## src/rtl/pipe_stage_skid_register.sv

```systemverilog
// Pipeline stage register with valid/ready handshake, 2-entry skid buffer and synchronous flush.
// Optional stall counter is compiled in when the PIPE_STALL_CNT_EN macro is defined.
module pipe_stage_skid_register #(
    parameter int WIDTH = 32,
    parameter int CNT_W = 16
) (
    input  logic             clk,
    input  logic             reset,
    input  logic             clear,
    input  logic             in_valid,
    output logic             in_ready,
    input  logic [WIDTH-1:0] in_data,
    output logic             out_valid,
    input  logic             out_ready,
    output logic [WIDTH-1:0] out_data
`ifdef PIPE_STALL_CNT_EN
    ,
    output logic [CNT_W-1:0] stall_cnt
`endif
);

    typedef enum logic [1:0] {
        EMPTY = 2'd0,
        ONE   = 2'd1,
        FULL  = 2'd2
    } state_t;

    state_t           state;
    logic             m_valid;
    logic             s_valid;
    logic             rdy_q;
    logic [WIDTH-1:0] m_data;
    logic [WIDTH-1:0] s_data;
    logic             in_fire;
    logic             out_fire;

    if (WIDTH < 1 || CNT_W < 1) begin : g_bad_param
        $error("pipe_stage_skid_register: WIDTH and CNT_W must be >= 1");
    end

    assign out_valid = m_valid;
    assign out_data  = m_data;
    assign in_ready  = rdy_q;
    assign in_fire   = in_valid & rdy_q;
    assign out_fire  = m_valid & out_ready;

    // m_valid/s_valid/rdy_q are kept alongside the state so every output is a flop
    always_ff @(posedge clk or negedge reset) begin
        if (!reset) begin
            state   <= EMPTY;
            m_valid <= 1'b0;
            s_valid <= 1'b0;
            rdy_q   <= 1'b1;
            m_data  <= '0;
            s_data  <= '0;
        end else if (clear) begin
            state   <= EMPTY;
            m_valid <= 1'b0;
            s_valid <= 1'b0;
            rdy_q   <= 1'b1;
            m_data  <= '0;
            s_data  <= '0;
        end else begin
            case (state)
                EMPTY: begin
                    if (in_fire) begin
                        state   <= ONE;
                        m_valid <= 1'b1;
                        m_data  <= in_data;
                    end
                end
                ONE: begin
                    if (in_fire && out_fire) begin
                        m_data <= in_data;
                    end else if (in_fire) begin
                        state   <= FULL;
                        s_valid <= 1'b1;
                        s_data  <= in_data;
                        rdy_q   <= 1'b0;
                    end else if (out_fire) begin
                        state   <= EMPTY;
                        m_valid <= 1'b0;
                    end
                end
                FULL: begin
                    if (out_fire) begin
                        state   <= ONE;
                        s_valid <= 1'b0;
                        m_data  <= s_data;
                        rdy_q   <= 1'b1;
                    end
                end
                default: begin
                    state   <= EMPTY;
                    m_valid <= 1'b0;
                    s_valid <= 1'b0;
                    rdy_q   <= 1'b1;
                end
            endcase
        end
    end

`ifdef PIPE_STALL_CNT_EN
    // Flush leaves the count alone; only reset clears it
    always_ff @(posedge clk or negedge reset) begin
        if (!reset) begin
            stall_cnt <= '0;
        end else if (m_valid && !out_ready && (stall_cnt != {CNT_W{1'b1}})) begin
            stall_cnt <= stall_cnt + 1'b1;
        end
    end
`endif

endmodule
```

## config.mk

```make
export PLATFORM = asap7
export DESIGN_NAME = pipe_stage_skid_register
export DESIGN_NICKNAME = d
export VERILOG_FILES = /design/src/rtl/pipe_stage_skid_register.sv
export SDC_FILE = /design/constraint.sdc
export NUM_CORES = 1
export LEC_CHECK = 0
export BUFFER_PORTS_ARGS = -buffer_cell BUFx2_ASAP7_75t_R
export CORE_ASPECT_RATIO = 0.7
export CORE_MARGIN = 1
export CORE_UTILIZATION = 41
export CORNER = WC
export DETAILED_ROUTE_END_ITERATION = 7
export PLACE_DENSITY = 0.7
export SLEW_MARGIN = 20
export SYNTH_ARGS = -nofsm -noshare
export SYNTH_HDL_FRONTEND = slang
export SYNTH_SLANG_ARGS = --single-unit
```

## constraint.sdc

```tcl
# times in ps, capacitances in fF
create_clock -name clk -period 435 [get_ports clk]
set_clock_uncertainty 20 [all_clocks]
set_input_delay 21.75 -clock clk [delete_from_list [all_inputs] [get_ports clk]]
set_output_delay 21.75 -clock clk [all_outputs]
set_load 10 [all_outputs]
```

==> results of run 1 <==
-- through the flow --
stage	instance area (µm²)	total power, W
after floorplan	64.2	0.000278
after global placement	67.5	0.000303
after detailed placement	67.5	0.000304
after CTS	72.3	0.000416
after global routing	72.3	0.000428
final	72.3	0.000416
-- layout make-up --
cell class / count / share of cell area (%)
clock buffer: 12 / 2.08
clock inverter: 4 / 0.484
inverter: 71 / 4.52
multi-input combinational: 248 / 35.5
sequential: 68 / 35.6
tap: 74 / 2.98
tie: 68 / 4.11
timing repair buffer: 137 / 14.7
-- cell usage after synthesis --
cell          n
OA21x2       98
DFFASRHQNx1  68
INVx1        68
BUFx2        50
OR3x1        34
OA211x2      33
AND3x1       32
OR5x1        31
BUFx3        22
AO21x1        5
BUFx6f        4
BUFx4f        3
AOI21x1       2
AND2x4        1
AND4x1        1
AND4x2        1
AND5x2        1
AO21x2        1
AO221x1       1
AO32x1        1
AOI211x1      1
INVx3         1
INVx4         1
INVx5         1
NAND2x1       1
NAND2x2       1
NOR2x1        1
OR4x1         1
OR5x2         1
TIEHIx1       1
-- sequential cells by signal, summed over array words and instances (netlist names) --
name / flops
in_ready: 1
out_data: 32
out_valid: 1
s_data: 32
state: 2
-- routing by layer --
layer	share of wire (%)	track usage, %	routed length, µm	vias to the layer above
M7	0	0	0	-
M6	0	0	0	0
M5	2.3	1.96	34	0
M4	12	3.07	177	52
M3	45	16.5	657	392
M2	40	21.1	579	2723
M1	-	-	-	1808
-- tightest hold or removal path, stage by stage --
cell and delay, ps:
BUFx2 19, BUFx2 23, BUFx2 23, BUFx3 29, BUFx6f 47
-- path summary, 6_finish.rpt --
path / startpoint / endpoint / slack [ps] / cells past startpoint
setup reg to reg: state[0]$_DFFE_PN0P_ / out_data[8]$_DFFE_PN0P_ / 20 / 5
min in group clk: in_data[23] / s_data[23]$_DFFE_PN0P_ / 9 / 4
max in group asynchronous: reset / in_ready$_DFFE_PN1P_ / 306 / 5
hold reg to reg: s_data[29]$_DFFE_PN0P_ / s_data[29]$_DFFE_PN0P_ / 99 / 2
setup / recovery: state[0]$_DFFE_PN0P_ / out_data[8]$_DFFE_PN0P_ / 20 / 5
hold / removal: reset / out_data[22]$_DFFE_PN0P_ / 0.007 / 5
-- where the power goes --
| group | leakage (nW) | internal, W | total [W] | switching, W |
|---|---|---|---|---|
| clock network | 32.3 | 0.0000540 | 0.000109 | 0.0000554 |
| logic | 546 | 0.0000636 | 0.000172 | 0.000108 |
| registers | 145 | 0.000128 | 0.000134 | 0.00000622 |
| total | 723 | 0.000245 | 0.000416 | 0.000170 |
-- kinds of logic after synthesis --
kind of cell | after synthesis | share of synthesized area [%]
other cells | 1 | 0.0714
flops | 68 | 42.1
buf+inv | 150 | 15.9
compound gates | 142 | 24.6
simple gates | 106 | 17.3
-- repair_timing --
| item | in CTS | in global routing |
|---|---|---|
| hold buffers | 39 | 0 |
| endpoints found under the setup margin | 0 | 0 |
| hold endpoints to repair | 95 | 0 |
==> key figures, run 1 <==
Status
  • Status: finished clean

Final layout
  • Multi-input logic area: 25.7 µm²
  • Fin nets: 640
  • Layout cell share with drive strength beyond 1: 48.5%
  • Most frequent cells in the layout: 121 x BUFx2, 98 x OA21x2, 68 x DFFASRHQNx1, 68 x TIEHIx1, 66 x INVx1
  • Layout Cells excl Fill: 682
  • Fillers: 773
  • Layout Utilization: 49.8%
  • Sequential cell area: 25.8 µm²
  • N_diodes: 0
  • Commonest non-fill, non-tap cell in the layout: BUFx2
  • P&R area growth vs syn: 18.1%

Clock network
  • Worst-Skew Late Latency: 92 ps
  • Sink Count: 68
  • CTS buffer count: 9
  • CTS max path bufs: 2
  • # H-tree levels: 3
  • Clk root buf: BUFx4
  • TritonCTS clock tree: done
  • CTS clk-pin slew, worst paths: 36 ps
  • Post-CTS setup repair buffer count: 0

Die
  • Core area: 145 µm²
  • Core Rows: 37
  • Ports: 71
  • Die Ht: 12.2 µm
  • Die area: 203 µm²
  • Die W: 16.6 µm
  • Initial Util: 42.2%

Worst setup path
  • CP bufs+invs: 2
  • Crit-path leading delay family: flip-flops
  • Crit path launch type: flop
  • Crit path required time: 477 ps
  • Max incr delay on CP: 124 ps
  • Worst path cell trace: BUFx2, AND4x2, BUFx2, OR5x1, OA21x2
  • Crit-path slowest cell: DFFASRHQNx1
  • Crit-path most repeated cell: BUFx2
  • Worst EP arrival: 457 ps
  • Crit path kind: flop to flop
  • Critical path fanouts, max: 10
  • Worst setup EP type: flop

Routing
  • Mean routed wirelength per cell: 2.12 µm
  • Vias per inst: 7.29
  • 1st-iter DRT viols: 129
  • Vias post-DR: 4975
  • Drt total wl: 1450 µm
  • Drt first pass iters: 4
  • DRC: 0
  • Routed Antenna Nets: 0

Synth
  • Avg Inst Size Synth: 0.131 µm²
  • Yosys top cell by area: DFFASRHQNx1
  • Share of the synthesized area in the top cell type: 42.1%
  • Synth cell types: 30
  • Area contributors post-synth: DFFASRHQNx1 42%, OA21x2 16%, OA211x2 6.3%
  • Synth warn: 1
  • Post-Synthesis Cell Area: 61.2 µm²
  • Seq/Total Area, Yosys: 42.1%
  • Cells after Synth: 467
  • Flops & latches, synth: 68

STA
  • Setup TNS: 0 ps
  • Slew margin rel.: 49.7%
  • Worst-margin pin slew: 161 ps
  • Final Hold Viols: 0
  • Final setup margin: 19.9 ps
  • Fmax: 2.41 GHz
  • Period minus WS final: 415 ps
  • Count of final max-slew check failures: 0
  • RSZ-0062 raised after global routing: no
  • WHS: 0.00673 ps
  • Final setup fails: 0
  • Final Cycle Share: 95.4%

Placement
  • DP Worst Slack: 32.1 ps
  • DP HPWL: 947 µm
  • Routability cong.: 0.529
  • Cells after DPL: 627
  • Port-buffer cells: 70

Power and ir drop
  • Static Leakage: 723 nW
  • Power density over cell area: 5750 nW/µm²
  • Worst IR drop on VDD: 1.73 mV

Global route
  • Largest net degree at the start of global routing: 41
  • First-pass GRT wire length: 2270 µm
  • Vias in the first global route: 4625
  • Overflow after GRT: 0
  • GRT Total Usage: 8.71%

Min path
  • Hold crit path type: input pin to async pin

Run
  • Maxcap violations: 0
Power figures use the tool's default switching activity.
==> inputs of run 2 (changes only) <==
==> constraint.sdc (replaced) <==
# times in ps, capacitances in fF
create_clock -name clk -period 530 [get_ports clk]
set_clock_uncertainty 20 [all_clocks]
set_input_delay 26.5 -clock clk [delete_from_list [all_inputs] [get_ports clk]]
set_output_delay 26.5 -clock clk [all_outputs]
set_load 10 [all_outputs]
==> key figures, run 2 (synthesized netlist as in run 1, its figures left out) <==
Die
  • Die area: 203 µm²
  • Ports: 71
  • Die W: 16.6 µm
  • Die Ht: 12.2 µm
  • Initial Util: 42.2%
  • Core area: 145 µm²
  • Core Rows: 37

Routing
  • Drt total wl: 1450 µm
  • Routed Antenna Nets: 0
  • WL M4: 219 µm
  • DRC: 0
  • Vias post-DR: 4992
  • WL M2: 525 µm
  • Mean routed wirelength per cell: 2.15 µm
  • 1st-iter DRT viols: 134
  • Vias per inst: 7.38
  • Drt first pass iters: 4
  • Routed length on M3: 671 µm

Worst setup path
  • Worst setup EP type: flop
  • FF-to-FF path depth: 5
  • Capture point of the critical path: out_data[0]$_DFFE_PN0P_
  • Critical R2R Capture: out_data[0]$_DFFE_PN0P_
  • Worst EP arrival: 500 ps
  • Critical path fanouts, max: 32
  • Crit path required time: 573 ps
  • FF-to-FF Start: state[0]$_DFFE_PN0P_
  • Crit path kind: flop to flop
  • Setup crit start: state[0]$_DFFE_PN0P_
  • Reg2reg setup slack: 74 ps
  • Crit path launch type: flop

STA
  • Worst-margin pin slew: 193 ps
  • Final Cycle Share: 86.1%
  • Final setup fails: 0
  • Setup TNS: 0 ps
  • Count of final max-slew check failures: 0
  • Slew margin rel.: 39.8%
  • Final setup margin: 73.5 ps
  • RSZ-0062 raised after global routing: no
  • Fmax: 2.19 GHz
  • Final Hold Viols: 0
  • Period minus WS final: 456 ps

Clock network
  • # H-tree levels: 3
  • Clk root buf: BUFx4
  • TritonCTS clock tree: done
  • CTS buffer count: 9
  • CTS max path bufs: 2
  • Worst-Skew Late Latency: 92 ps
  • CTS clk-pin slew, worst paths: 36 ps
  • Sink Count: 68

Final layout
  • Layout cell share with drive strength beyond 1: 48.0%
  • P&R area growth vs syn: 16.7%
  • N_diodes: 0
  • Commonest non-fill, non-tap cell in the layout: BUFx2
  • Fin nets: 634
  • Layout Utilization: 49.2%
  • Most frequent cells in the layout: 123 x BUFx2, 98 x OA21x2, 68 x DFFASRHQNx1, 68 x TIEHIx1, 66 x INVx1

Placement
  • DP Worst Slack: 89.5 ps
  • DP HPWL: 940 µm
  • Port-buffer cells: 70
  • Routability cong.: 0.538

Power and ir drop
  • Worst IR drop on VDD: 1.46 mV
  • Power density over cell area: 4730 nW/µm²
  • Static Leakage: 698 nW

Status
  • Status: finished clean

Global route
  • GRT Total Usage: 8.71%
  • Vias in the first global route: 4383
  • Overflow after GRT: 0
  • First-pass GRT wire length: 2260 µm
  • Largest net degree at the start of global routing: 49

Min path
  • Hold crit path type: input pin to flop

Run
  • Maxcap violations: 0
run 2: stage by stage:
stage          cell area (µm²)  hold slack [ps]  instances  power, W
2_1_floorplan             64.2            -36.3        534  0.000228
3_3_place_gp              66.6             60.7        620  0.000246
3_5_place_dp              66.6             59.1        620  0.000247
4_1_cts                   71.5             10.9        676  0.000339
5_1_grt                   71.5             10.8        676  0.000348
6_report                  71.5             13.9        676  0.000338
run 2: worst min-delay path by stage:
stage / cells after the start / slack, ps / to / startpoint
after floorplan: 0 / -36 / in_ready$_DFFE_PN1P_ / reset
after global placement: 1 / 61 / out_data[22]$_DFFE_PN0P_ / reset
after detailed placement: 1 / 59 / out_data[22]$_DFFE_PN0P_ / reset
after CTS: 4 / 11 / s_data[14]$_DFFE_PN0P_ / in_data[14]
after global routing: 4 / 11 / s_data[20]$_DFFE_PN0P_ / in_data[20]
final: 4 / 14 / s_data[14]$_DFFE_PN0P_ / in_data[14]
run 2: final cells by class:
cell class / count / area, µm²
clock buffer: 12 / 1.47
clock inverter: 4 / 0.365
fill: 777 / 73.7
inverter: 71 / 3.27
multi-input combinational: 248 / 25.7
sequential: 68 / 25.8
tap: 74 / 2.16
tie: 68 / 2.97
timing repair buffer: 131 / 9.78
run 2: layer usage:
| metal | global-route usage, % | part of all wire [%] |
|---|---|---|
| M5 | 2.02 | 2.5 |
| M7 | 0 | 0 |
| M4 | 2.92 | 15 |
| M2 | 21.5 | 36 |
| M6 | 0 | 0 |
| M3 | 16.3 | 46 |
run 2: timing repair:
| item | 4_1_cts | 5_1_grt |
|---|---|---|
| endpoints found under the hold margin | 86 | 0 |
| setup buffers | 0 | 0 |
| hold buffers | 40 | 0 |
run 2: worst max-delay path: stages (launching register included):
cell	delay (ps)
DFFASRHQNx1	110
BUFx3	63
AND4x2	60
BUFx3	63
OR5x1	60
OA21x2	32
run 2: power breakdown:
part / total, W / leakage, nW / switching, W / internal, W
clock: 0.0000888 / 31.7 / 0.0000455 / 0.0000433
sequential: 0.000110 / 145 / 0.00000494 / 0.000105
combinational: 0.000139 / 521 / 0.0000885 / 0.0000500
total: 0.000338 / 698 / 0.000139 / 0.000198
==> inputs of run 3 (changes only) <==
--- a/config.mk
+++ b/config.mk
@@ -10,8 +10,9 @@
 export CORE_MARGIN = 1
 export CORE_UTILIZATION = 41
 export CORNER = WC
+export CTS_CLUSTER_DIAMETER = 25
 export DETAILED_ROUTE_END_ITERATION = 7
-export PLACE_DENSITY = 0.7
+export PLACE_DENSITY = 0.72
 export SLEW_MARGIN = 20
 export SYNTH_ARGS = -nofsm -noshare
 export SYNTH_HDL_FRONTEND = slang
==> constraint.sdc (replaced) <==
# times in ps, capacitances in fF
create_clock -name clk -period 400 [get_ports clk]
set_clock_uncertainty 20 [all_clocks]
set_input_delay 20 -clock clk [delete_from_list [all_inputs] [get_ports clk]]
set_output_delay 20 -clock clk [all_outputs]
set_load 10 [all_outputs]
==> key figures, run 3 (synthesized netlist as in run 1, its figures left out) <==
Worst setup path
  • Worst path cell trace: BUFx3, INVx3, AO32x1, AOI211x1, BUFx2, BUFx3, OA21x2
  • Max incr delay on CP: 107 ps
  • Critical path fanouts, max: 6
  • Worst setup EP type: flop
  • Worst EP arrival: 452 ps
  • Crit path required time: 445 ps
  • Crit-path slowest cell: DFFASRHQNx1
  • Crit-path leading delay family: buffers and inverters
  • Crit path kind: flop to flop
  • Setup crit start: state[1]$_DFFE_PN0P_
  • CP bufs+invs: 4
  • Crit-path most repeated cell: BUFx3
  • Crit path launch type: flop
  • FF-to-FF Start: state[1]$_DFFE_PN0P_

Routing
  • Mean routed wirelength per cell: 2.11 µm
  • Routed Antenna Nets: 0
  • DRC: 0
  • Drt first pass iters: 4
  • 1st-iter DRT viols: 170
  • Vias per inst: 7.23
  • Vias post-DR: 5058
  • Drt total wl: 1480 µm

STA
  • Fmax: 2.46 GHz
  • Slew margin rel.: 59.7%
  • Final setup fails: 29
  • Period minus WS final: 407 ps
  • Final setup margin: -6.89 ps
  • Count of final max-slew check failures: 0
  • WHS: 6.10 ps
  • Final Hold Viols: 0
  • Final Cycle Share: 102%
  • RSZ-0062 raised after global routing: yes
  • Worst-margin pin slew: 129 ps

Min path
  • Hold path start: in_valid
  • Hold crit path type: input pin to flop

Power and ir drop
  • Power density over cell area: 6280 nW/µm²
  • Static Leakage: 782 nW
  • Final Total Pwr: 0.000470 W
  • Worst IR drop on VDD: 2.23 mV

Clock network
  • TritonCTS clock tree: done
  • CTS buffer count: 9
  • CTS max path bufs: 2
  • # H-tree levels: 3
  • Worst-Skew Late Latency: 93 ps
  • CTS clk-pin slew, worst paths: 33 ps
  • Clk root buf: BUFx4
  • Sink Count: 68

Final layout
  • Most frequent cells in the layout: 122 x BUFx2, 98 x OA21x2, 68 x DFFASRHQNx1, 68 x TIEHIx1, 66 x INVx1
  • P&R area growth vs syn: 22.2%
  • Commonest non-fill, non-tap cell in the layout: BUFx2
  • Fin nets: 658
  • Fin area: 74.8 µm²
  • Layout cell share with drive strength beyond 1: 50.2%
  • N_diodes: 0

Status
  • Status: finished with violations
  • Failing checks: setup timing

Die
  • Die Ht: 12.2 µm
  • Initial Util: 42.2%
  • Die W: 16.6 µm
  • Core area: 145 µm²
  • Core Rows: 37
  • Die area: 203 µm²
  • Ports: 71

Placement
  • Post-DP Area: 67.9 µm²
  • Port-buffer cells: 70
  • DP Worst Slack: -15.1 ps
  • DP HPWL: 977 µm
  • Routability cong.: 0.542

Global route
  • Vias in the first global route: 4685
  • GRT Total Usage: 9.02%
  • Overflow after GRT: 0
  • Largest net degree at the start of global routing: 37
  • First-pass GRT wire length: 2340 µm

Run
  • Maxcap violations: 0
## run 3: cell count changes in the layout (fill, tap and decap cells not counted)
cell     delta
BUFx8       -3
BUFx2       -1
BUFx12f     +1
NOR2x2      +1
BUFx10      +5
BUFx3       +9
BUFx4f      +2
BUFx6f     +10
NOR2x1      -1
INVx4       +2
INVx6       -1
BUFx5       +2
INVx3       -1
INVx2       -1
## run 3: worst min-delay path, cell delays in order
cell    delay, ps
BUFx2          28
INVx1          19
OR3x1          43
AO21x1         31
## run 3: report_power, final
part	internal, W	switching (W)
Combinational	0.0000769	0.000121
Sequential	0.000139	0.00000652
Clock	0.0000675	0.0000588
## run 3: worst paths after layout
path	endpoint	slack (ps)	cells past startpoint
min in group asynchronous	out_data[23]$_DFFE_PN0P_	21	6
max in group asynchronous	s_data[15]$_DFFE_PN0P_	210	8
setup reg to reg	out_data[22]$_DFFE_PN0P_	-7	7
setup / recovery	out_data[22]$_DFFE_PN0P_	-7	7
hold reg to reg	s_data[30]$_DFFE_PN0P_	98	2
hold / removal	in_ready$_DFFE_PN1P_	6	4
## run 3: layout make-up
| type | count | area (µm²) |
|---|---|---|
| clock buffers | 13 | 1.74 |
| multi-input cells | 248 | 25.7 |
| tie cells | 68 | 2.97 |
| repair buffers | 155 | 12.9 |
| fillers | 799 | 70.3 |
| well taps | 74 | 2.16 |
| inverters | 71 | 3.28 |
| clock inverters | 3 | 0.277 |
| flip-flops and latches | 68 | 25.8 |
## run 3: what timing repair did
action | 4_1_cts | 5_1_grt
endpoints found under the setup margin | 32 | 33
resized for setup | 13 | 8
setup buffers | 7 | 0
pin swaps | 4 | 2
endpoints found under the hold margin | 101 | 4
gates cloned | 6 | 0
hold buffers | 39 | 1
## run 3: metrics by stage
stage	instances	TNS, ps	utilization [%]
after global routing	700	-404	51.6
after detailed placement	629	-185	46.8
after floorplan	534	-567	-
after CTS	697	-23.2	51.0
after global placement	629	-67.0	46.8
final	700	-125	51.6
## run 3: per-layer routing
layer,routed length [µm],track usage (%),vias to the layer above
M4,216,2.98,49
M7,0,0,-
M2,511,21.1,2737
M1,-,-,1844
M3,712,18.0,428
M6,0,0,0
M5,39,2.04,0
